File: src/rtl/rda_pipe_adder.sv
// Fully pipelined recursive-doubling (Kogge-Stone) adder with valid/ready flow control.
// Per-bit kill/propagate/generate codes are resolved over log2(WIDTH) registered stages.
module rda_pipe_adder #(
    parameter int WIDTH = 8
) (
    input  logic             clk,
    input  logic             rst,
    input  logic             in_valid,
    output logic             in_ready,
    input  logic [WIDTH-1:0] a,
    input  logic [WIDTH-1:0] b,
    input  logic             cin,
    output logic             out_valid,
    input  logic             out_ready,
    output logic [WIDTH-1:0] sum,
    output logic             cout,
    output logic             ovf
);

    localparam int L = $clog2(WIDTH);

    localparam logic [1:0] KPG_K = 2'b00;
    localparam logic [1:0] KPG_P = 2'b01;
    localparam logic [1:0] KPG_G = 2'b10;

    // A propagating high element inherits the low element's status.
    function automatic logic [1:0] kpg_combine(input logic [1:0] hi, input logic [1:0] lo);
        logic [1:0] res;
        case (hi)
            KPG_P:   res = lo;
            KPG_K:   res = KPG_K;
            KPG_G:   res = KPG_G;
            default: res = KPG_K;
        endcase
        return res;
    endfunction

    logic [2*WIDTH-1:0] pf_r  [0:L];
    logic [WIDTH-1:0]   hx_r  [0:L];
    logic               cin_r [0:L];
    logic               v_r   [0:L];

    logic               out_valid_r;
    logic [WIDTH-1:0]   sum_r;
    logic               cout_r;
    logic               ovf_r;

    logic               advance_s;
    logic [2*WIDTH-1:0] kpg_s;
    logic [2*WIDTH-1:0] pf_nxt_s [1:L];
    logic [WIDTH-1:0]   carry_s;
    logic               cout_s;

    assign advance_s = out_ready | ~out_valid_r;
    assign in_ready  = advance_s;
    assign out_valid = out_valid_r;
    assign sum       = sum_r;
    assign cout      = cout_r;
    assign ovf       = ovf_r;

    // Per-bit classification; bit 0 absorbs the carry-in so the prefix needs no extra input.
    always_comb begin
        for (int i = 0; i < WIDTH; i++) begin
            if (a[i] & b[i]) begin
                kpg_s[2*i +: 2] = KPG_G;
            end else if (a[i] | b[i]) begin
                kpg_s[2*i +: 2] = KPG_P;
            end else begin
                kpg_s[2*i +: 2] = KPG_K;
            end
        end
        if (kpg_s[1:0] == KPG_P) begin
            kpg_s[1:0] = cin ? KPG_G : KPG_K;
        end else begin
            kpg_s[1:0] = kpg_s[1:0];
        end
    end

    // Doubling step j combines each element with the one 2^(j-1) positions below it.
    always_comb begin
        for (int j = 1; j <= L; j++) begin
            pf_nxt_s[j] = pf_r[j-1];
            for (int i = 0; i < WIDTH; i++) begin
                if (i >= (1 << (j-1))) begin
                    pf_nxt_s[j][2*i +: 2] = kpg_combine(pf_r[j-1][2*i +: 2],
                                                        pf_r[j-1][2*(i - (1 << (j-1))) +: 2]);
                end else begin
                    pf_nxt_s[j][2*i +: 2] = pf_r[j-1][2*i +: 2];
                end
            end
        end
    end

    // Resolved prefixes are all k or g, so a generate below bit i means a carry into bit i.
    always_comb begin
        carry_s[0] = cin_r[L];
        for (int i = 1; i < WIDTH; i++) begin
            carry_s[i] = (pf_r[L][2*(i-1) +: 2] == KPG_G);
        end
        cout_s = (pf_r[L][2*(WIDTH-1) +: 2] == KPG_G);
    end

    // Pipeline registers: global stall, bubbles shift with valid data.
    always_ff @(posedge clk) begin
        if (rst) begin
            for (int j = 0; j <= L; j++) begin
                v_r[j]   <= 1'b0;
                pf_r[j]  <= {2*WIDTH{1'b0}};
                hx_r[j]  <= {WIDTH{1'b0}};
                cin_r[j] <= 1'b0;
            end
            out_valid_r <= 1'b0;
            sum_r       <= {WIDTH{1'b0}};
            cout_r      <= 1'b0;
            ovf_r       <= 1'b0;
        end else if (advance_s) begin
            v_r[0]   <= in_valid & advance_s;
            pf_r[0]  <= kpg_s;
            hx_r[0]  <= a ^ b;
            cin_r[0] <= cin;
            for (int j = 1; j <= L; j++) begin
                v_r[j]   <= v_r[j-1];
                pf_r[j]  <= pf_nxt_s[j];
                hx_r[j]  <= hx_r[j-1];
                cin_r[j] <= cin_r[j-1];
            end
            out_valid_r <= v_r[L];
            sum_r       <= hx_r[L] ^ carry_s;
            cout_r      <= cout_s;
            ovf_r       <= carry_s[WIDTH-1] ^ cout_s;
        end
    end

endmodule
File: config.mk
export PLATFORM = asap7
export DESIGN_NAME = rda_pipe_adder
export DESIGN_NICKNAME = d
export VERILOG_FILES = /design/src/rtl/rda_pipe_adder.sv
export SDC_FILE = /design/constraint.sdc
export NUM_CORES = 1
export LEC_CHECK = 0
export BUFFER_PORTS_ARGS = -buffer_cell BUFx2_ASAP7_75t_R
export CAP_MARGIN = 30
export CORE_MARGIN = 3
export CORE_UTILIZATION = 35
export CORNER = BC
export DETAILED_ROUTE_END_ITERATION = 8
export GPL_TIMING_DRIVEN = 0
export SYNTH_ARGS = -nofsm -noshare
export SYNTH_HDL_FRONTEND = slang
export SYNTH_SLANG_ARGS = --single-unit
File: constraint.sdc
# times in ps, capacitances in fF
create_clock -name clk -period 410 [get_ports clk]
set_input_delay 41 -clock clk [delete_from_list [all_inputs] [get_ports clk]]
set_output_delay 41 -clock clk [all_outputs]
set_load 5 [all_outputs]
# Word-level counts from Yosys, hierarchy flattened
# Memories as Yosys holds them, arrays and structs flattened. A register that Yosys moved wholly into a read port is not among the register bits.
# Index checks and enable logic that the tools add are counted.
[word_totals]
ff_bits = 10
ram_bits = 104
mem_count = 4
[mem_list]
columns = ["memory", "words", "width", "rd", "rd_ports_with_merged_regs", "wr", "line", "source"]
rows = [
  ["pf_r", 4, 16, 4, 0, 4, "38", "logic [2*WIDTH-1:0] pf_r [0:L];"],
  ["hx_r", 4, 8, 4, 0, 4, "39", "logic [WIDTH-1:0] hx_r [0:L];"],
  ["cin_r", 4, 1, 4, 0, 4, "40", "logic cin_r [0:L];"],
  ["v_r", 4, 1, 4, 1, 4, "41", "logic v_r [0:L];"],
]
[classes]
n_eq_ne = 43
n_mux = 56
bitwise = 38
[op_table]
columns = ["cell", "n"]
rows = [
  ["$pmux W2 S2", 17],
  ["$mux W16", 4],
  ["$eq A2 B2 Y1 const B", 25],
  ["$eq A2 B1 Y1 const B", 18],
  ["$mux W8", 4],
  ["$or A1 B1 Y1", 25],
  ["$mux W1", 21],
  ["$mux W2", 10],
  ["$xor A8 B8 Y8", 2],
  ["$and A1 B1 Y1", 9],
  ["$not A1 Y1", 1],
  ["$xor A1 B1 Y1", 1],
]

# Longest topological paths before layout
# Gate-level depths: netlist of the first run.
[logic_depth]
depth_word = 6
depth_mapped = 6

# Worst setup path after synthesis of the first run
# No wires, ideal clock.
[synth_timing]
kind = "register -> output"
from = "reg out_valid_r, in the netlist out_valid (read register of v_r)"
to = "out in_ready"
arrival_time_ps = 117.5
required_ps = 369.0
path_slack_ps = 251.5
path_stages_with_launch = 5
path_buffers = 2
cell_sequence = "DFFHQNx1 NOR2x2 INVx3 BUFx3 BUFx3"
[synth_via]
elab_chain_len = 2
[synth_lines]
columns = ["item", "line", "source"]
rows = [
  ["from (decl)", "43", "logic out_valid_r;"],
  ["$not A1 Y1", "54", "assign advance_s = out_ready | ~out_valid_r;"],
  ["$or A1 B1 Y1", "54", ""],
  ["to (decl)", "9", "output logic in_ready,"],
]
# No other way between the ends.

# Worst setup path after layout of the first run
# Same ends and word-level chain as after synthesis.

==> results of run 1 <==
path summary, 6_finish.rpt:
path                          start                        end  slack, ps  cells past startpoint
min reg2reg     sum[5]$_SDFFE_PP0P_        sum[5]$_SDFFE_PP0P_         36                      1
max          out_valid$_SDFFE_PP0P_                   in_ready        148                      5
min                        in_valid       v_r[0]$_SDFFCE_PN0P_          4                      3
max reg2reg  out_valid$_SDFFE_PP0P_  pf_r[2][13]$_SDFFCE_PN0P_        233                      6
routing by layer:
metal / part of all wire / routed length, um
M7: 0 / 0
M6: 0 / 0
M5: 0.019 / 25
M4: 0.098 / 131
M3: 0.45 / 605
M2: 0.43 / 578
kinds of logic after synthesis:
logic type               after synthesis  share of synthesized area
XOR/XNOR                              17                    0.03948
AO/OA/AOI/OAI                        138                     0.2335
AND/OR/NAND/NOR                      112                     0.1472
adder cells (fa/ha/maj)                1                   0.001900
flip-flops                           115                     0.4856
buffers and inverters                114                    0.09227
per-stage QoR:
step	setup WS [ps]	util	hold slack (ps)	instance area, um2	power (W)
final	147.6	0.4143	4.313	79.80	0.001061
after global routing	138.5	0.4143	2.154	79.80	0.001083
after CTS	147.8	0.4143	3.315	79.80	0.001065
after detailed placement	207.6	0.3857	35.47	74.29	0.0005496
after global placement	208.0	0.3857	35.30	74.29	0.0005486
after floorplan	251.5	-	34.39	69.05	0.0005337
power breakdown:
| part | internal (W) | switching, W | leakage [nW] |
|---|---|---|---|
| clock network | 0.000353 | 0.000170 | 4.96 |
| logic | 0.0000387 | 0.0000360 | 26.9 |
| registers | 0.000447 | 0.0000156 | 18.8 |
| total | 0.000839 | 0.000221 | 50.7 |
cell type report:
cell class / count / area (um2)
buffer: 30 / 2.639
clock buffer: 32 / 5.438
fill: 917 / 112.8
inverter: 84 / 3.732
multi-input combinational: 268 / 29.15
sequential: 115 / 33.53
tap: 102 / 2.974
timing repair buffer: 32 / 2.333
cells in the final DEF, fill, tap and decap left out, drive strengths merged:
cell    count
AND2       11
AND3        8
AO21       15
AOI21      15
BUF        94
DFFHQN    115
INV        84
MAJ         1
NAND2      55
NOR2        2
OA21       18
OA211      48
OAI21      17
OAI22      25
OR2         1
OR3        18
OR4        17
XNOR2      16
XOR2        1
flip-flops by register name, indices dropped and copies added, names as in the netlist:
name / count
out_valid: 1
v_r: 4
cout: 1
cin_r: 4
ovf: 1
pf_r: 64
sum: 8
hx_r: 32
repair_timing:
item                       CTS  global route
hold endpoints to repair     1             0
hold buffers                 1             0
setup endpoints to repair    0             0
tightest hold or removal path, delay by kind of cell:
| kind | cells | cell delay (ps) |
|---|---|---|
| buffers and inverters | 1 | 10 |
| AOI/OAI and AO/OA | 1 | 13 |
| and+or+nand+nor | 1 | 13 |
==> results.sh, run 1 <==
export IMPL_fin_tns_setup_ps=0
export IMPL_cp_data_required_time_ps=369
export IMPL_wl_per_cell_um=2.023
export IMPL_leakage_nw=50.69
export IMPL_synth_warnings=1
export IMPL_die_area_um2=401.8
export IMPL_port_buffers=31
export IMPL_cpMostUsedCell="BUFx3"
export IMPL_use_m3=0.07352
export IMPL_finalHoldViolCount=0
export IMPL_critPathBufInv=4
export IMPL_slew_viol_final=0
export IMPL_fmax_ghz=3.810
export IMPL_clockBufferDepth=2
export IMPL_cts_tree="built"
export IMPL_period_needed_ps=262.4
export IMPL_place_congestion=0.5257
export IMPL_synth_distinct_cells=25
export IMPL_placed_cells=630
export IMPL_htreeDepth=4
export IMPL_cts_setup_buffers=0
export IMPL_drc=0
export IMPL_drt_iter0_drc=86
export IMPL_status="complete, no violations"
export IMPL_yosysTopAreaCell="DFFHQNx1"
export IMPL_power_density_nw_per_um2=13300
export IMPL_start_util=0.3585
export IMPL_grt_busiest_layer="M2"
export IMPL_synth_commonest_cells="115 x DFFHQNx1, 82 x INVx1, 54 x NAND2x1, 48 x OA211x2, 25 x OAI22x1"
export IMPL_clock_sinks=115
export IMPL_path_max_fanout=10
export IMPL_tightest_slew_ps=48.27
export IMPL_synthTopCellsByArea="DFFHQNx1 49%, OA211x2 8.1%, NAND2x1 6.8%"
export IMPL_final_cell_count_no_fill=663
export IMPL_m2_usage=0.09287
export IMPL_routed_via_density=6.474
export IMPL_async_flop_share=0
export IMPL_clock_skew_final_ps=3.584
export IMPL_synth_nets=518
export IMPL_grt_use_total=0.04123
export IMPL_die_h_um=20.05
export IMPL_ys_flop_type="DFFHQNx1"
export IMPL_drtPass1Iterations=3
export IMPL_dieWidth_um=20.05
export IMPL_synth_top_area_frac=0.4856
export IMPL_slew_headroom=0.8492
export IMPL_grt_first_pass_wirelength_mm=2.095
export IMPL_cp_end_kind="output port"
export IMPL_syn_inst=497
export IMPL_path_cells="NOR2x2, INVx3, BUFx3, BUFx3, BUFx2"
export IMPL_io_pins=33
export IMPL_wirelength_mm=1.341
export IMPL_grt_use_m4=0.02472
export IMPL_ant_nets=0
export IMPL_ys_ff_latch=115
export IMPL_grt_pass1_vias=3934
export IMPL_critical_path_top_delay_family="buffers and inverters"
export IMPL_synth_area_per_cell_um2=0.1389
export IMPL_peakVddDrop_v=0.003574
export IMPL_numCtsBuffers=17
export IMPL_cp_slowest_cell="DFFHQNx1"
export IMPL_max_cap_violations=0
export IMPL_rows=51
export IMPL_synth_most_common_cell="DFFHQNx1"
export IMPL_dp_hpwl_mm=1.025
export IMPL_critical_path_max_stage_delay_ps=46
export IMPL_drive_gt1_frac=0.3458
export IMPL_finalNetCount=569
export IMPL_clk_pin_slew_ps=10
export IMPL_crit_path_start_kind="register"
export IMPL_grt_max_degree=17
export IMPL_period_share=0.6401
export IMPL_vias=4292
export IMPL_grt_overflow_total=0
export IMPL_crit_arrival_ps=221
export IMPL_grt_setup_unrepaired="no"
export IMPL_insertion_delay_ps=61
export IMPL_cts_root_buf="BUFx4"
export IMPL_hp_class="input pin to register"
export IMPL_syn_to_final_growth_pct=15.56
export IMPL_setup_violations=0
export IMPL_ys_seq_area_frac=0.4856
export IMPL_n_antenna_cell=0
export IMPL_syn_cell_area_um2=69.05
export IMPL_critical_path_class="register to output port"
export IMPL_post_cts_resized=0
export IMPL_core_area_um2=192.6
Power figures use the tool's default switching activity.
==> run 2: changes to the inputs <==
==> constraint.sdc (replaced) <==
# times in ps, capacitances in fF
create_clock -name clk -period 270 [get_ports clk]
set_input_delay 27 -clock clk [delete_from_list [all_inputs] [get_ports clk]]
set_output_delay 27 -clock clk [all_outputs]
set_load 5 [all_outputs]
==> results.sh, run 2 (same netlist as run 1, synthesis figures left out) <==
export IMPL_status="complete, no violations"
export IMPL_drive_gt1_frac=0.3595
export IMPL_fmax_ghz=4.029
export IMPL_clock_sinks=115
export IMPL_n_antenna_cell=0
export IMPL_tightest_slew_ps=48.38
export IMPL_whs_ps=1.833
export IMPL_cts_tree="built"
export IMPL_place_congestion=0.5257
export IMPL_syn_to_final_growth_pct=16.83
export IMPL_drc=0
export IMPL_hold_depth=4
export IMPL_grt_setup_unrepaired="no"
export IMPL_crit_path_start_kind="register"
export IMPL_wl_per_cell_um=2.007
export IMPL_grt_max_degree=17
export IMPL_post_cts_resized=0
export IMPL_crit_arrival_ps=221
export IMPL_io_pins=33
export IMPL_finalNetCount=581
export IMPL_final_cell_mix="115 x DFFHQNx1, 82 x INVx1, 67 x BUFx2"
export IMPL_dieWidth_um=20.05
export IMPL_placed_cells=630
export IMPL_drt_iter0_drc=100
export IMPL_cp_end_kind="output port"
export IMPL_numCtsBuffers=17
export IMPL_regMostFlops="pf_r"
export IMPL_grt_first_pass_wirelength_mm=2.109
export IMPL_slew_headroom=0.8488
export IMPL_fin_tns_setup_ps=0
export IMPL_final_cell_count_no_fill=675
export IMPL_die_h_um=20.05
export IMPL_num_fill_cells=912
export IMPL_rr_endpoint="pf_r[2][13]$_SDFFCE_PN0P_"
export IMPL_period_share=0.9192
export IMPL_power_density_nw_per_um2=20020
export IMPL_r2r_setup_slack_ps=92
export IMPL_routed_via_density=6.412
export IMPL_htreeDepth=4
export IMPL_cp_data_required_time_ps=243
export IMPL_vias=4328
export IMPL_final_common_cell="DFFHQNx1"
export IMPL_ant_nets=0
export IMPL_start_util=0.3585
export IMPL_leakage_nw=51.21
export IMPL_worstReg2RegStart="out_valid$_SDFFE_PP0P_"
export IMPL_finalHoldViolCount=0
export IMPL_clk_pin_slew_ps=10
export IMPL_dpl_cell_area_um2=74.29
export IMPL_max_cap_violations=0
export IMPL_hp_class="input pin to register"
export IMPL_clock_skew_final_ps=4.103
export IMPL_critical_path_class="register to output port"
export IMPL_hp_start="in_valid"
export IMPL_drtPass1Iterations=3
export IMPL_final_cell_area_um2=80.67
export IMPL_slew_viol_final=0
export IMPL_insertion_delay_ps=62
export IMPL_grt_use_total=0.04148
export IMPL_core_area_um2=192.6
export IMPL_peakVddDrop_v=0.005099
export IMPL_holdPathEnd="v_r[0]$_SDFFCE_PN0P_"
export IMPL_clockBufferDepth=2
export IMPL_rows=51
export IMPL_die_area_um2=401.8
export IMPL_dp_hpwl_mm=1.025
export IMPL_port_buffers=31
export IMPL_finalWorstSetupSlack_ps=21.83
export IMPL_dp_slack_ps=87.58
export IMPL_cts_root_buf="BUFx4"
export IMPL_wirelength_mm=1.355
export IMPL_path_max_fanout=10
export IMPL_setup_violations=0
export IMPL_largest_reg_flops=64
export IMPL_period_needed_ps=248.2
export IMPL_reg2regPathDepth=6
export IMPL_grt_overflow_total=0
export IMPL_grt_pass1_vias=3965
run 2: cell count changes in the layout (fill, tap and decap cells not counted):
cell   change
BUFx2     +12
run 2: repair_timing:
action,CTS,global route
hold endpoints to repair,19,5
setup buffers,0,0
hold buffers,6,7
run 2: layout make-up:
| class | count | area (um2) | share of cell area |
|---|---|---|---|
| sequential | 115 | 33.53 | 0.4157 |
| multi-input combinational | 268 | 29.15 | 0.3613 |
| clock buffer | 32 | 5.438 | 0.06741 |
| inverter | 84 | 3.732 | 0.04627 |
| timing repair buffer | 44 | 3.208 | 0.03976 |
| tap | 102 | 2.974 | 0.03687 |
| buffer | 30 | 2.639 | 0.03271 |
run 2: worst max path at each step:
stage	to	depth (start not counted)	from	slack, ps
finish	in_ready	5	out_valid$_SDFFE_PP0P_	22
global route	in_ready	5	out_valid$_SDFFE_PP0P_	13
CTS	in_ready	5	out_valid$_SDFFE_PP0P_	22
detailed placement	in_ready	5	out_valid$_SDFFE_PP0P_	88
global placement	in_ready	5	out_valid$_SDFFE_PP0P_	88
floorplan	pf_r[3][10]$_SDFFCE_PN0P_	6	out_valid$_SDFFE_PP0P_	114
run 2: layer usage:
layer | wire, um | GRT usage | vias up
M7 | 0 | 0 | -
M6 | 0 | 0 | 0
M5 | 23 | 0.01104 | 0
M4 | 123 | 0.02424 | 24
M3 | 620 | 0.07454 | 160
M2 | 588 | 0.09346 | 2358
M1 | - | - | 1786
run 2: metrics by stage:
step           total power [W]  utilization
2_1_floorplan        0.0008104            -
4_1_cts               0.001618       0.4162
5_1_grt               0.001648       0.4189
6_report              0.001615       0.4189
3_5_place_dp         0.0008345       0.3857
3_3_place_gp         0.0008330       0.3857
run 2: power breakdown:
part           leakage (nW)  switching [W]  total [W]  internal [W]
sequential             18.8      0.0000238   0.000703      0.000679
clock                  4.96       0.000258   0.000795      0.000537
combinational          27.5      0.0000557   0.000117     0.0000616
total                  51.2       0.000337    0.00161       0.00128
run 2: worst max-delay path, cell delays in order (launching register included):
cell and delay (ps):
DFFHQNx1 46, NOR2x2 19, INVx3 16, BUFx3 25, BUFx3 23, BUFx2 23
